This run uses the IHP SG13G2 PDK with a modified .lib file. The gates' delay, capacitance and power values were changed, so the results differ from those of the original IHP SG13G2. The other PDK files (.lef, .gds, wire RC) are unchanged.

[src/rtl/jedro_1_defines.sv]
// Shared constants for the jedro_1 decode/ALU boundary: widths, ALU select
// encodings, RV32I opcodes and the decoder stall FSM state type.
package jedro_1_defines;

  localparam int DATA_WIDTH     = 32;
  localparam int REG_ADDR_WIDTH = 5;
  localparam int ALU_OP_WIDTH   = 4;

  // ALU select is {funct7[5], funct3}
  localparam logic [ALU_OP_WIDTH-1:0] ALU_OP_ADD  = 4'b0000;
  localparam logic [ALU_OP_WIDTH-1:0] ALU_OP_SUB  = 4'b1000;
  localparam logic [ALU_OP_WIDTH-1:0] ALU_OP_SLL  = 4'b0001;
  localparam logic [ALU_OP_WIDTH-1:0] ALU_OP_SLT  = 4'b0010;
  localparam logic [ALU_OP_WIDTH-1:0] ALU_OP_SLTU = 4'b0011;
  localparam logic [ALU_OP_WIDTH-1:0] ALU_OP_XOR  = 4'b0100;
  localparam logic [ALU_OP_WIDTH-1:0] ALU_OP_SRL  = 4'b0101;
  localparam logic [ALU_OP_WIDTH-1:0] ALU_OP_SRA  = 4'b1101;
  localparam logic [ALU_OP_WIDTH-1:0] ALU_OP_OR   = 4'b0110;
  localparam logic [ALU_OP_WIDTH-1:0] ALU_OP_AND  = 4'b0111;

  localparam logic [6:0] OPCODE_OP     = 7'b0110011;
  localparam logic [6:0] OPCODE_OP_IMM = 7'b0010011;
  localparam logic [6:0] OPCODE_LUI    = 7'b0110111;

  localparam logic [6:0] FUNCT7_ZERO = 7'b0000000;
  localparam logic [6:0] FUNCT7_ALT  = 7'b0100000;

  typedef enum logic {
    ST_RUN   = 1'b0,
    ST_STALL = 1'b1
  } dec_state_e;

endpackage

[src/rtl/jedro_1_instr_fields.sv]
// Combinational field extraction, immediate generation and legality check
// for the OP, OP-IMM and LUI instruction classes.
module jedro_1_instr_fields
  import jedro_1_defines::*;
(
  input  logic [31:0]               instr_i,
  output logic [REG_ADDR_WIDTH-1:0] rs1_o,
  output logic [REG_ADDR_WIDTH-1:0] rs2_o,
  output logic [REG_ADDR_WIDTH-1:0] rd_o,
  output logic [ALU_OP_WIDTH-1:0]   alu_sel_o,
  output logic [DATA_WIDTH-1:0]     imm_o,
  output logic                      legal_o,
  output logic                      uses_rs1_o,
  output logic                      uses_rs2_o
);

  logic [6:0] opcode;
  logic [2:0] funct3;
  logic [6:0] funct7;

  assign opcode = instr_i[6:0];
  assign funct3 = instr_i[14:12];
  assign funct7 = instr_i[31:25];
  assign rd_o   = instr_i[11:7];
  assign rs1_o  = instr_i[19:15];
  assign rs2_o  = instr_i[24:20];

  always_comb begin
    alu_sel_o  = ALU_OP_ADD;
    imm_o      = '0;
    legal_o    = 1'b0;
    uses_rs1_o = 1'b0;
    uses_rs2_o = 1'b0;
    case (opcode)
      OPCODE_OP: begin
        uses_rs1_o = 1'b1;
        uses_rs2_o = 1'b1;
        alu_sel_o  = {funct7[5], funct3};
        legal_o    = (funct7 == FUNCT7_ZERO) ||
                     ((funct7 == FUNCT7_ALT) && ((funct3 == 3'b000) || (funct3 == 3'b101)));
      end
      OPCODE_OP_IMM: begin
        uses_rs1_o = 1'b1;
        imm_o      = {{20{instr_i[31]}}, instr_i[31:20]};
        alu_sel_o  = {1'b0, funct3};
        legal_o    = 1'b1;
        // Shift immediates carry only the 5-bit shamt; funct7 is an opcode extension there.
        if (funct3 == 3'b001) begin
          imm_o   = {27'd0, instr_i[24:20]};
          legal_o = (funct7 == FUNCT7_ZERO);
        end else if (funct3 == 3'b101) begin
          imm_o     = {27'd0, instr_i[24:20]};
          alu_sel_o = {funct7[5], funct3};
          legal_o   = (funct7 == FUNCT7_ZERO) || (funct7 == FUNCT7_ALT);
        end
      end
      OPCODE_LUI: begin
        imm_o   = {instr_i[31:12], 12'd0};
        legal_o = 1'b1;
      end
      default: ;
    endcase
    // An illegal instruction reads nothing, so it can never stall.
    if (!legal_o) begin
      uses_rs1_o = 1'b0;
      uses_rs2_o = 1'b0;
    end
  end

endmodule

[src/rtl/jedro_1_alu_decoder.sv]
// Decode/issue stage in front of the ALU with RAW stall FSM.
// Define JEDRO_1_FORWARDING_EN to add the alu_res_i forwarding path.
module jedro_1_alu_decoder
  import jedro_1_defines::*;
(
  input  logic                      clk_i,
  input  logic                      rst_i,
  input  logic [31:0]               instr_i,
  input  logic                      instr_valid_i,
  output logic                      instr_ready_o,
  output logic [REG_ADDR_WIDTH-1:0] rf_addr_a_o,
  output logic [REG_ADDR_WIDTH-1:0] rf_addr_b_o,
  input  logic [DATA_WIDTH-1:0]     rf_data_a_i,
  input  logic [DATA_WIDTH-1:0]     rf_data_b_i,
  input  logic [DATA_WIDTH-1:0]     alu_res_i,
  input  logic [REG_ADDR_WIDTH-1:0] alu_dest_addr_i,
  input  logic                      alu_wb_i,
  output logic [ALU_OP_WIDTH-1:0]   alu_sel_o,
  output logic [DATA_WIDTH-1:0]     alu_op_a_o,
  output logic [DATA_WIDTH-1:0]     alu_op_b_o,
  output logic [REG_ADDR_WIDTH-1:0] alu_dest_addr_o,
  output logic                      alu_wb_o,
  output logic                      illegal_instr_o
);

  logic [REG_ADDR_WIDTH-1:0] rs1, rs2, rd;
  logic [ALU_OP_WIDTH-1:0]   dec_sel;
  logic [DATA_WIDTH-1:0]     dec_imm;
  logic                      dec_legal, uses_rs1, uses_rs2;

  dec_state_e                state_q, state_d;
  logic [1:0]                stall_cnt_q, stall_cnt_d;
  logic [ALU_OP_WIDTH-1:0]   alu_sel_q, alu_sel_d;
  logic [DATA_WIDTH-1:0]     alu_op_a_q, alu_op_a_d;
  logic [DATA_WIDTH-1:0]     alu_op_b_q, alu_op_b_d;
  logic [REG_ADDR_WIDTH-1:0] alu_dest_addr_q, alu_dest_addr_d;
  logic                      alu_wb_q, alu_wb_d;
  logic                      illegal_q, illegal_d;

  jedro_1_instr_fields u_fields (
    .instr_i    (instr_i),
    .rs1_o      (rs1),
    .rs2_o      (rs2),
    .rd_o       (rd),
    .alu_sel_o  (dec_sel),
    .imm_o      (dec_imm),
    .legal_o    (dec_legal),
    .uses_rs1_o (uses_rs1),
    .uses_rs2_o (uses_rs2)
  );

  assign rf_addr_a_o = rs1;
  assign rf_addr_b_o = rs2;

  logic rs1_live, rs2_live, hit_out;
  logic [1:0] stall_need;
  logic [DATA_WIDTH-1:0] src_a, src_b;

  // x0 sources are never live: they read zero and cannot create a hazard.
  assign rs1_live = uses_rs1 && (rs1 != '0);
  assign rs2_live = uses_rs2 && (rs2 != '0);
  assign hit_out  = alu_wb_q && ((rs1_live && (rs1 == alu_dest_addr_q)) ||
                                 (rs2_live && (rs2 == alu_dest_addr_q)));

`ifdef JEDRO_1_FORWARDING_EN
  logic fwd_a, fwd_b;
  assign fwd_a      = alu_wb_i && rs1_live && (rs1 == alu_dest_addr_i);
  assign fwd_b      = alu_wb_i && rs2_live && (rs2 == alu_dest_addr_i);
  assign stall_need = hit_out ? 2'd1 : 2'd0;
  assign src_a      = !rs1_live ? '0 : (fwd_a ? alu_res_i : rf_data_a_i);
  assign src_b      = !rs2_live ? '0 : (fwd_b ? alu_res_i : rf_data_b_i);
`else
  logic hit_res;
  logic unused_alu_res;
  assign hit_res    = alu_wb_i && ((rs1_live && (rs1 == alu_dest_addr_i)) ||
                                   (rs2_live && (rs2 == alu_dest_addr_i)));
  // Without forwarding, an ALU-stage result lands in the RF one edge later.
  assign stall_need = hit_out ? 2'd2 : (hit_res ? 2'd1 : 2'd0);
  assign src_a      = rs1_live ? rf_data_a_i : '0;
  assign src_b      = rs2_live ? rf_data_b_i : '0;
  assign unused_alu_res = ^alu_res_i;
`endif

  logic hazard, xfer;
  assign hazard = instr_valid_i && (stall_need != 2'd0);

  always_comb begin
    state_d       = state_q;
    stall_cnt_d   = stall_cnt_q;
    instr_ready_o = 1'b0;
    case (state_q)
      ST_RUN: begin
        if (hazard) begin
          // The detection cycle itself is the first bubble.
          if (stall_need > 2'd1) begin
            state_d     = ST_STALL;
            stall_cnt_d = stall_need - 2'd1;
          end
        end else begin
          instr_ready_o = 1'b1;
        end
      end
      ST_STALL: begin
        stall_cnt_d = stall_cnt_q - 2'd1;
        if (stall_cnt_q <= 2'd1) begin
          state_d     = ST_RUN;
          stall_cnt_d = 2'd0;
        end
      end
      default: begin
        state_d     = ST_RUN;
        stall_cnt_d = 2'd0;
      end
    endcase
  end

  assign xfer = instr_valid_i && instr_ready_o;

  always_comb begin
    alu_sel_d       = ALU_OP_ADD;
    alu_op_a_d      = '0;
    alu_op_b_d      = '0;
    alu_dest_addr_d = '0;
    alu_wb_d        = 1'b0;
    illegal_d       = 1'b0;
    if (xfer) begin
      if (dec_legal) begin
        alu_sel_d       = dec_sel;
        alu_op_a_d      = src_a;
        alu_op_b_d      = uses_rs2 ? src_b : dec_imm;
        alu_dest_addr_d = rd;
        alu_wb_d        = (rd != '0);
      end else begin
        illegal_d = 1'b1;
      end
    end
  end

  always_ff @(posedge clk_i) begin
    if (rst_i) begin
      state_q         <= ST_RUN;
      stall_cnt_q     <= 2'd0;
      alu_sel_q       <= ALU_OP_ADD;
      alu_op_a_q      <= '0;
      alu_op_b_q      <= '0;
      alu_dest_addr_q <= '0;
      alu_wb_q        <= 1'b0;
      illegal_q       <= 1'b0;
    end else begin
      state_q         <= state_d;
      stall_cnt_q     <= stall_cnt_d;
      alu_sel_q       <= alu_sel_d;
      alu_op_a_q      <= alu_op_a_d;
      alu_op_b_q      <= alu_op_b_d;
      alu_dest_addr_q <= alu_dest_addr_d;
      alu_wb_q        <= alu_wb_d;
      illegal_q       <= illegal_d;
    end
  end

  assign alu_sel_o       = alu_sel_q;
  assign alu_op_a_o      = alu_op_a_q;
  assign alu_op_b_o      = alu_op_b_q;
  assign alu_dest_addr_o = alu_dest_addr_q;
  assign alu_wb_o        = alu_wb_q;
  assign illegal_instr_o = illegal_q;

endmodule

[config.mk]
export PLATFORM = ihp-sg13g2
export DESIGN_NAME = jedro_1_alu_decoder
export DESIGN_NICKNAME = d
export VERILOG_FILES = /design/src/rtl/jedro_1_defines.sv /design/src/rtl/jedro_1_instr_fields.sv /design/src/rtl/jedro_1_alu_decoder.sv
export SDC_FILE = /design/constraint.sdc
export NUM_CORES = 1
export LEC_CHECK = 0
export BUFFER_PORTS_ARGS = -buffer_cell sg13g2_buf_2
export CAP_MARGIN = 20
export CORE_AREA = 35 35 179 146
export CTS_CLUSTER_SIZE = 6
export DETAILED_ROUTE_END_ITERATION = 6
export DIE_AREA = 0 0 214 181
export LIB_FILES = /design/modified/sg13g2_stdcell_typ_1p20V_25C.lib
export PLACE_DENSITY = 0.84
export SLEW_MARGIN = 20
export SYNTH_ARGS = -nofsm -noshare
export SYNTH_HDL_FRONTEND = slang
export SYNTH_SLANG_ARGS = --single-unit
[constraint.sdc]
create_clock -name clk_i -period 1.2 [get_ports clk_i]
set_input_delay 0.18 -clock clk_i [delete_from_list [all_inputs] [get_ports clk_i]]
set_output_delay 0.18 -clock clk_i [all_outputs]
set_load 0.02 [all_outputs]
[ihp-sg13g2_excerpts/config.mk]
# Some lines of ihp-sg13g2/config.mk
# A value set with ?= is a default, which the design's own settings replace.
export DONT_USE_CELLS += \
sg13g2_lgcp_1 \
sg13g2_sighold \
sg13g2_slgcp_1 \
sg13g2_dfrbp_2
export IO_PLACER_V ?= Metal2
export IO_PLACER_H ?= Metal3
export MIN_ROUTING_LAYER    ?= Metal2
export MAX_ROUTING_LAYER    ?= Metal5
[ihp-sg13g2_excerpts/tech.lef]
# Some lines of ihp-sg13g2/lef/sg13g2_tech.lef
LAYER Metal1
  TYPE ROUTING ;
  DIRECTION HORIZONTAL ;
  PITCH 0.42 ;
  WIDTH 0.16 ;
END Metal1
LAYER Metal2
  TYPE ROUTING ;
  DIRECTION VERTICAL ;
  PITCH 0.48 ;
  WIDTH 0.20 ;
END Metal2
LAYER Metal3
  TYPE ROUTING ;
  DIRECTION HORIZONTAL ;
  PITCH 0.42 ;
  WIDTH 0.20 ;
END Metal3
LAYER Metal4
  TYPE ROUTING ;
  DIRECTION VERTICAL ;
  PITCH 0.48 ;
  WIDTH 0.20 ;
END Metal4
LAYER Metal5
  TYPE ROUTING ;
  DIRECTION HORIZONTAL ;
  PITCH 0.42 ;
  WIDTH 0.20 ;
END Metal5
# Some lines of ihp-sg13g2/lef/sg13g2_stdcell.lef
SITE CoreSite
  CLASS CORE ;
  SIZE 0.48 BY 3.78 ;
END CoreSite
[ihp-sg13g2_excerpts/setRC.tcl]
# Some lines of ihp-sg13g2/setRC.tcl
# Resistance in kohm and capacitance in pF, per um of wire. Final timing uses extracted values instead.
set_layer_rc -layer Metal2 -resistance 2.53519E-03 -capacitance 1.69121E-04
set_layer_rc -layer Metal3 -resistance 1.54329E-03 -capacitance 1.82832E-04
set_layer_rc -layer Metal4 -resistance 6.31424E-04 -capacitance 1.66454E-04
set_layer_rc -layer Metal5 -resistance 6.84051E-04 -capacitance 8.57431E-05
set_wire_rc -signal -resistance 2.07259E-03 -capacitance 1.73072E-04
set_wire_rc -clock -resistance 2.48603E-03 -capacitance 1.44812E-04
[ihp-sg13g2_excerpts/modified/cells.lib]
/* modified .lib: these are not the original PDK's values */
/* An excerpt, not the whole library; the values are the modified ones that the flow read. It holds,
   for a selection of cell families, the type with the most total area after synthesis of run 1. It
   also covers part of the worst setup path after synthesis of run 1. Delay tables are given for
   some arcs of that path, cut to the rows and columns near its slews and loads. Of an arc's
   conditions, only those that set its delay on the path are kept. The other tables are samples, cut
   to their first index points. Everything else is left out. */
/* /design/modified/sg13g2_stdcell_typ_1p20V_25C.lib (modified) */
library (sg13g2_stdcell_typ_1p20V_25C) {
  delay_model : table_lookup;
  capacitive_load_unit (1,pf);
  leakage_power_unit : "1pW";
  time_unit : "1ns";
  voltage_unit : "1V";
  input_threshold_pct_fall : 50;
  input_threshold_pct_rise : 50;
  nom_voltage : 1.2;
  output_threshold_pct_fall : 50;
  output_threshold_pct_rise : 50;
  slew_lower_threshold_pct_fall : 20;
  slew_lower_threshold_pct_rise : 20;
  slew_upper_threshold_pct_fall : 80;
  slew_upper_threshold_pct_rise : 80;
  power_lut_template (POWER_7x7ds1) {
    variable_1 : input_transition_time;
    variable_2 : total_output_net_capacitance;
  }
  lu_table_template (TIMING_DELAY_7x7ds1) {
    variable_1 : input_net_transition;
    variable_2 : total_output_net_capacitance;
  }
  power_lut_template (passive_POWER_7x1ds1) {
    variable_1 : input_transition_time;
  }
  cell (sg13g2_a21o_1) {
    area : 12.7008;
    pin (X) {
      direction : "output";
      function : "((A1*A2)+B1)";
      max_capacitance : 0.3;
      timing () {
        related_pin : "B1";
        timing_sense : positive_unate;
        timing_type : combinational;
        when : "(A1 * !A2)";
        cell_fall (TIMING_DELAY_7x7ds1) {
          index_1 ("0.0186, 0.0966, 0.174");
          index_2 ("0.001, 0.0234");
          values ( \
            "0.0775206, 0.133088", \
            "0.105393, 0.16128", \
            "0.125696, 0.182889" \
          );
        }
      }
    }
    pin (A1) {
      direction : "input";
      capacitance : 0.00290781;
    }
    pin (A2) {
      direction : "input";
      capacitance : 0.00300385;
    }
    pin (B1) {
      direction : "input";
      capacitance : 0.00281584;
    }
  }
  cell (sg13g2_a22oi_1) {
    area : 10.8486;
    cell_leakage_power : 52.7687;
    pin (Y) {
      direction : "output";
      function : "!((A1*A2)+(B1*B2))";
      max_capacitance : 0.3;
      internal_power () {
        related_pin : "B2";
        rise_power (POWER_7x7ds1) {
          index_1 ("0.0186, 0.0966, 0.174");
          index_2 ("0.001, 0.0234");
          values ( \
            "0.00242259, 0.00265135", \
            "0.00217468, 0.00243967", \
            "0.00222375, 0.00242149" \
          );
        }
      }
    }
    pin (A1) {
      direction : "input";
      capacitance : 0.00332086;
    }
    pin (A2) {
      direction : "input";
      capacitance : 0.00331239;
    }
    pin (B1) {
      direction : "input";
      capacitance : 0.00325052;
    }
    pin (B2) {
      direction : "input";
      capacitance : 0.00322647;
    }
  }
  cell (sg13g2_and2_1) {
    area : 9.072;
    cell_leakage_power : 56.4201;
    pin (X) {
      direction : "output";
      function : "(A*B)";
      max_capacitance : 0.3;
      timing () {
        related_pin : "B";
        timing_sense : positive_unate;
        timing_type : combinational;
        cell_rise (TIMING_DELAY_7x7ds1) {
          index_1 ("0.0186, 0.0966");
          index_2 ("0.001, 0.0234, 0.039");
          values ( \
            "0.0793681, 0.156472, 0.205293", \
            "0.113996, 0.191984, 0.240867" \
          );
        }
      }
      internal_power () {
        related_pin : "B";
        rise_power (POWER_7x7ds1) {
          index_1 ("0.0186, 0.0966");
          index_2 ("0.001, 0.0234, 0.039");
          values ( \
            "0.00444992, 0.00467911, 0.00468045", \
            "0.00430952, 0.00451469, 0.00456955" \
          );
        }
      }
    }
    pin (A) {
      direction : "input";
      capacitance : 0.0021866;
    }
    pin (B) {
      direction : "input";
      capacitance : 0.00218106;
    }
  }
  cell (sg13g2_buf_4) {
    area : 14.5152;
    pin (X) {
      direction : "output";
      function : "A";
      max_capacitance : 1.2;
      timing () {
        related_pin : "A";
        timing_sense : positive_unate;
        timing_type : combinational;
        cell_rise (TIMING_DELAY_7x7ds1) {
          index_1 ("0.0966, 0.174");
          index_2 ("0.001, 0.0936");
          values ( \
            "0.088924, 0.14959", \
            "0.112235, 0.174854" \
          );
        }
      }
    }
    pin (A) {
      direction : "input";
      capacitance : 0.00451662;
    }
  }
  cell (sg13g2_buf_8) {
    area : 23.5872;
    cell_leakage_power : 394.833;
    pin (X) {
      direction : "output";
      function : "A";
      max_capacitance : 2.4;
    }
    pin (A) {
      direction : "input";
      capacitance : 0.0104503;
    }
  }
  cell (sg13g2_dfrbpq_1) {
    area : 48.9888;
    cell_leakage_power : 224.627;
    pin (Q) {
      direction : "output";
      function : "IQ";
      max_capacitance : 0.3;
      timing () {
        related_pin : "CLK";
        timing_sense : non_unate;
        timing_type : rising_edge;
        cell_rise (TIMING_DELAY_7x7ds1) {
          index_1 ("0.0186, 0.0966");
          index_2 ("0.001, 0.0234");
          values ( \
            "0.106292, 0.150658", \
            "0.13184, 0.176597" \
          );
        }
      }
    }
    pin (CLK) {
      direction : "input";
      capacitance : 0.00252041;
      internal_power () {
        rise_power (passive_POWER_7x1ds1) {
          index_1 ("0.0186, 0.0966, 0.174");
          values ( \
            "0.00806416, 0.00778216, 0.00780144" \
          );
        }
      }
    }
    pin (D) {
      direction : "input";
      capacitance : 0.00129185;
    }
    pin (RESET_B) {
      direction : "input";
      capacitance : 0.00462886;
    }
    ff (IQ,IQN) {
      clear : "RESET_B'";
      clocked_on : "CLK";
      next_state : "D";
    }
  }
  cell (sg13g2_inv_1) {
    area : 5.4432;
    cell_leakage_power : 32.1316;
    pin (Y) {
      direction : "output";
      function : "!(A)";
      max_capacitance : 0.3;
      timing () {
        related_pin : "A";
        timing_sense : negative_unate;
        timing_type : combinational;
        cell_rise (TIMING_DELAY_7x7ds1) {
          index_1 ("0.0186, 0.0966");
          index_2 ("0.001, 0.0234");
          values ( \
            "0.0248833, 0.102725", \
            "0.0481984, 0.154129" \
          );
        }
      }
    }
    pin (A) {
      direction : "input";
      capacitance : 0.00272408;
    }
  }
  cell (sg13g2_nand2_1) {
    area : 7.2576;
    cell_leakage_power : 54.4346;
    pin (Y) {
      direction : "output";
      function : "!(A*B)";
      max_capacitance : 0.3;
    }
    pin (A) {
      direction : "input";
      capacitance : 0.00363627;
    }
    pin (B) {
      direction : "input";
      capacitance : 0.00375243;
    }
  }
  cell (sg13g2_nand3b_1) {
    area : 12.7008;
    pin (Y) {
      direction : "output";
      function : "!(!A_N*B*C)";
      max_capacitance : 0.3;
      timing () {
        related_pin : "A_N";
        timing_sense : positive_unate;
        timing_type : combinational;
        cell_fall (TIMING_DELAY_7x7ds1) {
          index_1 ("0.0186, 0.0966");
          index_2 ("0.001, 0.0234, 0.039");
          values ( \
            "0.0830014, 0.233322, 0.335042", \
            "0.117403, 0.267744, 0.369755" \
          );
        }
      }
    }
    pin (A_N) {
      direction : "input";
      capacitance : 0.00280043;
    }
    pin (B) {
      direction : "input";
      capacitance : 0.00374609;
    }
    pin (C) {
      direction : "input";
      capacitance : 0.0037672;
    }
  }
  cell (sg13g2_nor2_1) {
    area : 7.2576;
    cell_leakage_power : 37.3156;
    pin (Y) {
      direction : "output";
      function : "!(A+B)";
      max_capacitance : 0.3;
    }
    pin (A) {
      direction : "input";
      capacitance : 0.00288865;
    }
    pin (B) {
      direction : "input";
      capacitance : 0.00277311;
    }
  }
  cell (sg13g2_nor3_2) {
    area : 16.3296;
    pin (Y) {
      direction : "output";
      function : "!(A+B+C)";
      max_capacitance : 0.6;
      timing () {
        related_pin : "B";
        timing_sense : negative_unate;
        timing_type : combinational;
        cell_rise (TIMING_DELAY_7x7ds1) {
          index_1 ("0.0186, 0.0966, 0.174");
          index_2 ("0.001, 0.0468");
          values ( \
            "0.0549929, 0.228986", \
            "0.0758571, 0.253715", \
            "0.0882342, 0.275974" \
          );
        }
      }
    }
    pin (A) {
      direction : "input";
      capacitance : 0.00547171;
    }
    pin (B) {
      direction : "input";
      capacitance : 0.00546421;
    }
    pin (C) {
      direction : "input";
      capacitance : 0.00529326;
    }
  }
  cell (sg13g2_o21ai_1) {
    area : 9.072;
    cell_leakage_power : 64.5864;
    pin (Y) {
      direction : "output";
      function : "!((A1+A2)*B1)";
      max_capacitance : 0.3;
      timing () {
        related_pin : "A1";
        timing_sense : negative_unate;
        timing_type : combinational;
        cell_rise (TIMING_DELAY_7x7ds1) {
          index_1 ("0.0186, 0.0966, 0.174");
          index_2 ("0.001, 0.0234");
          values ( \
            "0.0427786, 0.143121", \
            "0.0610229, 0.16386", \
            "0.0728858, 0.18161" \
          );
        }
      }
    }
    pin (A1) {
      direction : "input";
      capacitance : 0.00438302;
    }
    pin (A2) {
      direction : "input";
      capacitance : 0.00434278;
    }
    pin (B1) {
      direction : "input";
      capacitance : 0.00417252;
    }
  }
  cell (sg13g2_or3_2) {
    area : 14.5152;
    cell_leakage_power : 126.085;
    pin (X) {
      direction : "output";
      function : "(A+B+C)";
      max_capacitance : 0.6;
      timing () {
        related_pin : "C";
        timing_sense : positive_unate;
        timing_type : combinational;
        cell_fall (TIMING_DELAY_7x7ds1) {
          index_1 ("0.0186, 0.0966");
          index_2 ("0.001, 0.0468, 0.078");
          values ( \
            "0.105948, 0.171545, 0.201092", \
            "0.127387, 0.192846, 0.222634" \
          );
        }
      }
    }
    pin (A) {
      direction : "input";
      capacitance : 0.00302526;
    }
    pin (B) {
      direction : "input";
      capacitance : 0.0029502;
    }
    pin (C) {
      direction : "input";
      capacitance : 0.00280415;
    }
  }
  cell (sg13g2_tiehi) {
    area : 7.2576;
    cell_leakage_power : 29.033;
    pin (L_HI) {
      direction : "output";
      function : "1";
    }
  }
  cell (sg13g2_xor2_1) {
    area : 14.5152;
    cell_leakage_power : 77.6231;
    pin (X) {
      direction : "output";
      function : "(A^B)";
      max_capacitance : 0.3;
      timing () {
        related_pin : "A";
        timing_sense : non_unate;
        timing_type : combinational;
        cell_rise (TIMING_DELAY_7x7ds1) {
          index_1 ("0.0186, 0.0966");
          index_2 ("0.001, 0.0234, 0.039");
          values ( \
            "0.0622498, 0.202107, 0.297895", \
            "0.09258, 0.237193, 0.333293" \
          );
        }
      }
    }
    pin (A) {
      direction : "input";
      capacitance : 0.00723904;
    }
    pin (B) {
      direction : "input";
      capacitance : 0.00647087;
    }
  }
}
# results with the modified .lib
== The excerpt's cells in the synthesized netlist of run 1 ==
{| class="wikitable"
|+ Instances and area
! cell type !! count !! total area (sq um)
|-
| dfrbpq_1 || 78 || 3821.1
|-
| a22oi_1 || 33 || 358.0
|-
| and2_1 || 36 || 326.6
|-
| xor2_1 || 17 || 246.8
|-
| nor2_1 || 22 || 159.7
|-
| buf_8 || 5 || 117.9
|-
| buf_4 || 5 || 72.6
|-
| inv_1 || 12 || 65.3
|-
| o21ai_1 || 7 || 63.5
|-
| nand2_1 || 7 || 50.8
|-
| nor3_2 || 3 || 49.0
|-
| nand3b_1 || 2 || 25.4
|-
| or3_2 || 1 || 14.5
|-
| a21o_1 || 1 || 12.7
|-
| tiehi || 1 || 7.3
|-
| other types (19) || 83 || 852.8
|-
| all cells || 313 || 6243.9
|}

== Worst setup path after synthesis of run 1, arc by arc ==
OpenSTA, ideal clock, no wires.

* Path type: input -> register
* Arrival at the input port: 0.1800 ns

{| class="wikitable"
|+ Arcs
! cell type !! timing arc !! edges !! input slew (ns) !! fanout !! load capacitance (pF) !! cell delay (ns)
|-
| nand3b_1 || A_N -> Y || fall -> fall || 0.0000 || 3 || 0.0128 || 0.1541
|-
| or2_2 || B -> X || fall -> fall || 0.1423 || 5 || 0.0191 || 0.1415
|-
| or3_2 || C -> X || fall -> fall || 0.0425 || 4 || 0.0113 || 0.1272
|-
| a21o_1 || B1 -> X || fall -> fall || 0.0388 || 1 || 0.0055 || 0.0958
|-
| nor3_2 || B -> Y || fall -> rise || 0.0300 || 5 || 0.0186 || 0.1250
|-
| buf_4 || A -> X || rise -> rise || 0.1309 || 10 || 0.0223 || 0.1134
|-
| and2_1 || B -> X || rise -> rise || 0.0347 || 1 || 0.0013 || 0.0875
|}

* Arrival time: 1.0246 ns
* Data required time: 1.1208 ns
* Setup slack: 0.0962 ns

# results with the modified .lib
==> impl_metrics.toml, run 1 <==
[run_status]
status = "complete, but fails checks"
violations = "max-fanout violations, negative setup slack"

[clocking]
clock-sinks = 78
root_buffer = "buf_8"
htreeDepth = 4
clock_latency_ns = 0.24
cts_made_buffers = 17
cts_tree = "done"
clk_pin_slew_worst_paths_ns = 0.02
hold_buffers = 0
clock_path_buffers = 2

[synthesis]
syn-cell-area_mm2 = 0.00625
avgSynthCellArea_um2 = 20.0
netlist_instances = 313
ys_seq_area_frac = 0.612
yosysWarningCount = 1
yosys_register_bits = 78
ys_types = 34

[floorplanning]
rows = 28
die_y_um = 181
dieArea_mm2 = 0.0387
die_w_um = 214
nWellTaps = 0
start_util = 0.411
core_mm2 = 0.0152
io_pins = 223

[routing]
wl_metal3_mm = 8.10
dr.first_iter.drc_count = 294
antenna_left = 0
wl_per_cell_um = 33.2
detail_route.first_pass.iterations = 4
wl_mm = 21.6
route.metal4.wl_um = 813
num_vias = 3426
viasPerCell = 5.26
drcViolationCount = 0
wirelength_metal2_mm = 12.5

[timing]
drv_slew = 0
grt_setup_unrepaired = "yes"
fmax_mhz = 717
setup_viol = 14
hold_viol_final = 0
fin_skew_ns = 0.00821
post-route-min-period_ns = 1.39
max-slew-margin-rel = 0.923
worstMarginPinSlew_ns = 0.193
fin_crit_sh = 1.16
layout_setup_ws_ns = -0.195
drv_fanout = 1

[cells_and_area]
final_cell_mix = "198 x buf_2, 78 x tiehi, 75 x dfrbpq_1, 54 x buf_1, 36 x and2_1"
nets = 788
final_common_cell = "buf_2"
final_area_mm2 = 0.0101
area_growth_pct = 61.5
drive_gt1_frac = 0.442
antenna_cells = 0

[setup_path]
cp_cell_sequence = "xor2_1 -> nor4_2 -> nand3_1 -> buf_2 -> a221oi_1 -> o21ai_1 -> nor2b_2 -> buf_8"
required_ns = 1.02
cp-end-kind = "output port"
worst_ep_arrival_time_ns = 1.21
cpMaxStageDelayCell = "a221oi_1"
crit_family = "simple AND/OR/NAND/NOR gates"
start_kind = "flop"
critPathKind = "reg -> out"
max_stage_delay_ns = 0.18
r2r_slack_ns = -0.01
cp_max_fo = 2
crit_buf_inv = 2

[placed_design]
gp_congestion = 0.583
dpl.hpwl_mm = 18.3
dpl_cell_area_mm2 = 0.00891
dpl_worst_slack_ns = -0.185
portBuffers = 190

[global_routing]
antenna_found_initial = 0
grt_pass1_vias = 3452
grt_overflow = 0
grt_max_degree = 17
grt_util_all_layers = 0.0713
grt_pass1_wl_mm = 29.3

[power_and_ir_drop]
pwr_density_cell_mw_per_mm2 = 537
ir_drop_uv = 4600
leakagePower_nw = 201

[hold_path]
hp-class = "in -> reg"

[run]
maxCapViolCount = 0
[timing repair]
action / in CTS / in global routing
cloned: 0 / 0
gates resized for setup: 18 / 40
pin swaps: 6 / 13
setup buffers: 3 / 1
endpoints found under the setup margin: 43 / 72
[final cells by class]
type	instances	area [um2]
clock buffers	17	749
clock inverters	2	10.9
fillers	733	5100
inverters	12	65.3
multi-input cells	194	2240
flip-flops and latches	78	3830
tie cells	78	566
repair buffers	270	2630
[synthesized netlist by cell type, drive strengths merged]
cell / n / area [um2]
dfrbpq: 78 / 3820
and2: 36 / 327
a22oi: 33 / 358
buf: 28 / 330
a21oi: 25 / 232
nor2: 22 / 160
xor2: 17 / 247
nor4: 13 / 174
inv: 12 / 65.3
nand2: 8 / 61.7
o21ai: 7 / 63.5
nand3: 5 / 45.4
nor3: 5 / 67.1
xnor2: 4 / 58.1
nand2b: 3 / 27.2
nor2b: 3 / 27.2
a221oi: 2 / 29.0
and4: 2 / 29.0
nand3b: 2 / 25.4
or3: 2 / 27.2
a21o: 1 / 12.7
and3: 1 / 12.7
nand4: 1 / 10.9
or2: 1 / 10.9
or4: 1 / 14.5
tiehi: 1 / 7.26
[power breakdown]
group,switching (mW),internal [mW]
combinational,0.171,0.122
sequential,0.000682,2.58
clock,0.873,1.67
total,1.04,4.37
[kinds of logic after synthesis]
| family | after synthesis | share of synthesized area |
|---|---|---|
| and+or+nand+nor | 105 | 0.163 |
| DFF | 78 | 0.612 |
| AOI/OAI and AO/OA | 68 | 0.111 |
| buffers and inverters | 40 | 0.0633 |
| xor gates and xnor gates | 21 | 0.0488 |
| other | 1 | 0.00116 |
[worst reg2reg max path, stage by stage (launching register included)]
cell and delay [ns]:
dfrbpq_2 0.13, xor2_1 0.12, nor4_2 0.14, nand3_1 0.12, buf_2 0.08, a221oi_1 0.18, buf_1 0.09, or3_2 0.10
buf_8 0.09, buf_16 0.06, nor2_2 0.03
[path summary, 6_finish.rpt]
check	cells past startpoint	start	end
setup / recovery	8	alu_dest_addr_o[3]	instr_ready_o
hold / removal	2	rst_i	state_q
setup reg to reg	10	alu_dest_addr_o[3]	alu_op_b_o[1]
hold reg to reg	1	stall_cnt_q[1]	stall_cnt_q[1]
[sequential cells by signal, summed over array words and instances, names as in the netlist]
register,cells
alu_op_a_o,32
state_q,1
illegal_instr_o,1
alu_dest_addr_o,5
alu_sel_o,4
stall_cnt_q,2
alu_wb_o,1
alu_op_b_o,32
[per-stage QoR]
| step | instances | total power [mW] | hold WS [ns] | utilization | setup TNS (ns) |
|---|---|---|---|---|---|
| 2_1_floorplan | 390 | 2.68 | 0.216 | - | 0 |
| 3_3_place_gp | 628 | 2.86 | 0.232 | 0.587 | -5.07 |
| 3_5_place_dp | 628 | 2.87 | 0.238 | 0.587 | -8.42 |
| 4_1_cts | 650 | 5.46 | 0.0458 | 0.646 | -0.227 |
| 5_1_grt | 651 | 5.59 | 0.0509 | 0.664 | -3.25 |
| 6_report | 651 | 5.42 | 0.0536 | 0.664 | -0.246 |
[routing by layer]
layer | part of all wire | global-route usage
Metal2 | 0.58 | 0.194
Metal3 | 0.38 | 0.0992
Metal4 | 0.038 | 0.000660
Metal5 | 0.0062 | 0.000720
(Power assumes the default switching activity.)
==> inputs of run 2 (changes only) <==
BUFFER_PORTS_ARGS = default   (was -buffer_cell sg13g2_buf_2)
CORE_AREA = 35 35 160 132   (was 35 35 179 146)
DIE_AREA = 0 0 195 167   (was 0 0 214 181)
DONT_BUFFER_PORTS = 1   (was default)
PLACE_DENSITY = 0.83   (was 0.84)
# results with the modified .lib
==> run 2 against run 1 <==
Compared with the run above: core utilization up 9.5 points; die area down 16%; setup slack better by 0.014 ns; critical endpoint unchanged; largest cell class unchanged; final cell count down 25%; critical path type unchanged; the flow still finishes with violations (max-fanout violations, negative setup slack).
==> impl_metrics.toml, run 2 (synthesis results as in run 1) <==
[run_status]
status = "complete, but fails checks"
violations = "max-fanout violations, negative setup slack"

[clocking]
htreeDepth = 4
clock_latency_ns = 0.28
cts_made_buffers = 17
clk_pin_slew_worst_paths_ns = 0.03
clock-sinks = 78
root_buffer = "buf_4"
cts_tree = "done"
clock_path_buffers = 2

[setup_path]
cp_max_fo = 3
r2r_start = "alu_dest_addr_o[2]"
cp-end-kind = "output port"
r2r_slack_ns = 0.03
required_ns = 1.02
critPathKind = "reg -> out"
r2r_cells = 9
start_kind = "flop"
r2r_end = "alu_op_b_o[25]"
max_stage_delay_ns = 0.17
cpMaxStageDelayCell = "a221oi_1"
cp_cell_sequence = "xor2_1 -> nor4_2 -> nand3_1 -> a221oi_1 -> buf_1 -> o21ai_1 -> nor2b_2"
worst_ep_arrival_time_ns = 1.20

[hold_path]
hold_depth = 2
hp-class = "in -> reg"
hp-start = "instr_i[13]"
whs_endpoint = "alu_sel_o[1]"

[routing]
drcViolationCount = 0
antenna_left = 0
detail_route.first_pass.iterations = 4
wl_mm = 20.4
route.metal4.wl_mm = 1.04
num_vias = 2939
dr.first_iter.drc_count = 283
viasPerCell = 6.00
wl_per_cell_um = 41.7
wl_metal3_mm = 7.83
wirelength_metal2_mm = 11.5

[cells_and_area]
final_cell_mix = "78 x tiehi, 75 x dfrbpq_1, 52 x dlygate4sd3_1, 36 x and2_1, 35 x buf_1"
final_common_cell = "tiehi"
drive_gt1_frac = 0.167
antenna_cells = 0
nets = 627
fillers = 426
final_area_mm2 = 0.00860
area_growth_pct = 37.7

[global_routing]
grt_pass1_wl_mm = 27.2
grt_max_degree = 17
grt_pass1_vias = 2856
grt_util_all_layers = 0.0796
grt_overflow = 0
antenna_found_initial = 0

[floorplanning]
start_util = 0.552
die_y_um = 167
die_w_um = 195
rows = 24
core_mm2 = 0.0113
io_pins = 223
nWellTaps = 0
dieArea_mm2 = 0.0326

[timing]
setup_viol = 1
fin_crit_sh = 1.15
setup_tns_ns = -0.181
fin_skew_ns = 0.00578
grt_setup_unrepaired = "yes"
fmax_mhz = 724
post-route-min-period_ns = 1.38
layout_setup_ws_ns = -0.181
max-slew-margin-rel = 0.917
worstMarginPinSlew_ns = 0.207
hold_viol_final = 0
drv_slew = 0
drv_fanout = 1

[placed_design]
dpl_cell_area_mm2 = 0.00704
dpl_worst_slack_ns = -0.0852
gp_congestion = 0.566
portBuffers = 0
dpl.hpwl_mm = 15.7

[power_and_ir_drop]
pwr_density_cell_mw_per_mm2 = 499
ir_drop_uv = 6630
leakagePower_nw = 121

[run]
maxCapViolCount = 0
## run 2: metrics by stage
step	power [mW]	hold WS (ns)	instances	utilization
2_1_floorplan	2.68	0.216	390	-
4_1_cts	4.28	0.00263	483	0.732
3_5_place_dp	2.68	0.227	412	0.621
5_1_grt	4.42	0.000366	490	0.760
6_report	4.30	0.0186	490	0.760
3_3_place_gp	2.68	0.225	412	0.621
## run 2: worst max path at each step
| stage | endpoint | from | slack (ns) |
|---|---|---|---|
| global placement | alu_op_b_o[22] | instr_i[6] | -0.05 |
| floorplan | alu_op_a_o[0] | instr_i[6] | 0.1 |
| finish | instr_ready_o | alu_dest_addr_o[2] | -0.18 |
| CTS | instr_ready_o | alu_dest_addr_o[3] | -0.20 |
| detailed placement | alu_op_b_o[22] | instr_i[6] | -0.09 |
| global route | instr_ready_o | alu_dest_addr_o[2] | -0.28 |
## run 2: report_power, final
part	switching, mW	internal (mW)
logic	0.0883	0.108
clock network	0.678	0.843
registers	0.00312	2.57
## run 2: final cells by class
class                           count  area (um2)  area share
Sequential cell                    78        3830       0.445
Multi-Input combinational cell    194        2160       0.252
Timing Repair Buffer              109        1570       0.183
Tie cell                           78         566      0.0658
Clock buffer                       17         392      0.0456
Inverter                           12        65.3     0.00759
Clock inverter                      2        10.9     0.00127
## run 2: worst max-delay path: cells and delay by family, from the launching register on
family | cells | cell delay [ns]
AO/OA/AOI/OAI | 2 | 0.20
XOR/XNOR | 1 | 0.11
flip-flops | 1 | 0.13
buffers and inverters | 1 | 0.09
AND/OR/NAND/NOR | 3 | 0.38
## run 2: timing repair
item,CTS,global route
hold endpoints to repair,50,2
setup buffers,2,5
hold buffers,50,2
pin swaps,6,15
setup endpoints to repair,1,47
gates resized for setup,5,36
## run 2: routing by layer
layer | vias up | GRT usage | part of all wire
Metal3 | 137 | 0.112 | 0.38
Metal2 | 1389 | 0.214 | 0.56
Metal1 | 1409 | - | -
Metal5 | - | 0.000314 | 0.0039
Metal4 | 4 | 0.00367 | 0.051
==> inputs of run 3 (changes only) <==
CORE_AREA = 35 35 187 115   (was 35 35 160 132)
DIE_AREA = 0 0 222 150   (was 0 0 195 167)
# results with the modified .lib
==> run 3 against run 2 <==
Compared with the run above: the run still ends with max-fanout violations, negative setup slack unresolved; first-iteration DRC count is 48% higher; worst hold slack worse by 0.013 ns; via count is 2.4% lower; combinational power is 24% lower; clock power is 68% higher; wire length is 6.0% lower; register-to-register slack worse by 0.05 ns; final cell count is 5.3% lower.
==> impl_metrics.toml, run 3 (synthesis results as in run 1) <==
[floorplanning]
rows = 20
start_util = 0.545
nWellTaps = 0
dieArea_mm2 = 0.0333
io_pins = 223
core_mm2 = 0.0115
die_w_um = 222
die_y_um = 150

[routing]
wirelength_metal2_mm = 10.9
wl_per_cell_um = 41.4
route.metal4.wl_mm = 1.43
drcViolationCount = 0
detail_route.first_pass.iterations = 5
num_vias = 2868
antenna_left = 0
wl_mm = 19.2
viasPerCell = 6.18
dr.first_iter.drc_count = 419
wl_metal3_mm = 6.87

[setup_path]
cpMaxStageDelayCell = "a221oi_1"
r2r_end = "alu_op_b_o[23]"
cp_cell_sequence = "xor2_1 -> nor4_2 -> nand3_1 -> a221oi_1 -> buf_1 -> o21ai_1 -> nor2b_2"
r2r_cells = 9
cp-end-kind = "output port"
start_kind = "flop"
required_ns = 1.02
crit_family = "simple AND/OR/NAND/NOR gates"
r2r_slack_ns = -0.02
r2r_start = "alu_dest_addr_o[1]"
worst_ep_arrival_time_ns = 1.24
crit_buf_inv = 1
critPathKind = "reg -> out"
cp_max_fo = 2
max_stage_delay_ns = 0.19

[hold_path]
hold_depth = 2
whs_endpoint = "alu_dest_addr_o[0]"
hp-class = "in -> reg"
hp-start = "instr_i[7]"

[timing]
worstMarginPinSlew_ns = 0.233
grt_setup_unrepaired = "yes"
fmax_mhz = 706
post-route-min-period_ns = 1.42
hold_viol_final = 0
fin_crit_sh = 1.18
setup_viol = 30
setup_tns_ns = -0.401
max-slew-margin-rel = 0.907
drv_slew = 0
layout_setup_ws_ns = -0.217
drv_fanout = 1
fin_skew_ns = 0.0102

[clocking]
clock-sinks = 78
clk_pin_slew_worst_paths_ns = 0.02
cts_tree = "done"
cts_made_buffers = 17
clock_latency_ns = 0.25
htreeDepth = 4
clock_path_buffers = 2
root_buffer = "buf_8"

[global_routing]
grt_pass1_vias = 2690
grt_util_all_layers = 0.0736
antenna_found_initial = 0
grt_overflow = 0
grt_max_degree = 17
grt_pass1_wl_mm = 25.3

[run_status]
violations = "max-fanout violations, negative setup slack"
status = "complete, but fails checks"

[placed_design]
portBuffers = 0
dpl.hpwl_mm = 15.2
gp_congestion = 0.582
dpl_cell_area_mm2 = 0.00704
dpl_worst_slack_ns = -0.118

[power_and_ir_drop]
leakagePower_nw = 131
ir_drop_uv = 7620
pwr_density_cell_mw_per_mm2 = 622

[cells_and_area]
nets = 601
final_area_mm2 = 0.00848
area_growth_pct = 35.9
fillers = 438
antenna_cells = 0
final_cell_mix = "78 x tiehi, 75 x dfrbpq_1, 36 x and2_1, 34 x buf_1, 33 x a22oi_1"
drive_gt1_frac = 0.149
final_common_cell = "tiehi"

[run]
maxCapViolCount = 0
[run 3: what timing repair did]
action	4_1_cts	5_1_grt
setup endpoints to repair	24	59
gates resized for setup	24	4
pin swaps	10	9
setup buffers	16	3
endpoints found under the hold margin	28	2
hold buffers	24	2
[run 3: through the flow]
| step | utilization | power, mW | hold slack (ns) | instances |
|---|---|---|---|---|
| 3_5_place_dp | 0.614 | 2.68 | 0.223 | 408 |
| 3_3_place_gp | 0.614 | 2.68 | 0.222 | 408 |
| 2_1_floorplan | - | 2.68 | 0.216 | 390 |
| 6_report | 0.740 | 5.28 | 0.00573 | 464 |
| 4_1_cts | 0.735 | 5.30 | 0.00000502 | 462 |
| 5_1_grt | 0.740 | 5.42 | 0.000438 | 464 |
[run 3: cell type report]
cell class / count / area (um2) / share of cell area
Timing Repair Buffer: 83 / 1160 / 0.137
Clock buffer: 17 / 749 / 0.0883
Sequential cell: 78 / 3830 / 0.451
Clock inverter: 2 / 10.9 / 0.00128
Multi-Input combinational cell: 194 / 2110 / 0.248
Tie cell: 78 / 566 / 0.0667
Inverter: 12 / 65.3 / 0.00770
[run 3: where the power goes]
group	switching (mW)	internal, mW
logic	0.0784	0.0693
clock network	0.879	1.67
registers	0.00272	2.58
[run 3: routing by layer]
layer | track usage | vias to the layer above | part of all wire
Metal4 | 0.00728 | 2 | 0.074
Metal5 | 0 | - | 0.00042
Metal2 | 0.205 | 1318 | 0.57
Metal1 | - | 1362 | -
Metal3 | 0.0958 | 186 | 0.36
[run 3: worst max-delay path by stage]
stage / startpoint / endpoint / slack, ns / cells past startpoint
4_1_cts: alu_dest_addr_o[3] / instr_ready_o / -0.17 / 7
3_3_place_gp: instr_i[27] / alu_op_a_o[14] / -0.07 / 9
6_report: alu_dest_addr_o[1] / instr_ready_o / -0.22 / 7
2_1_floorplan: instr_i[6] / alu_op_a_o[0] / 0.1 / 7
3_5_place_dp: instr_i[27] / alu_op_a_o[14] / -0.12 / 8
5_1_grt: alu_dest_addr_o[2] / instr_ready_o / -0.29 / 7
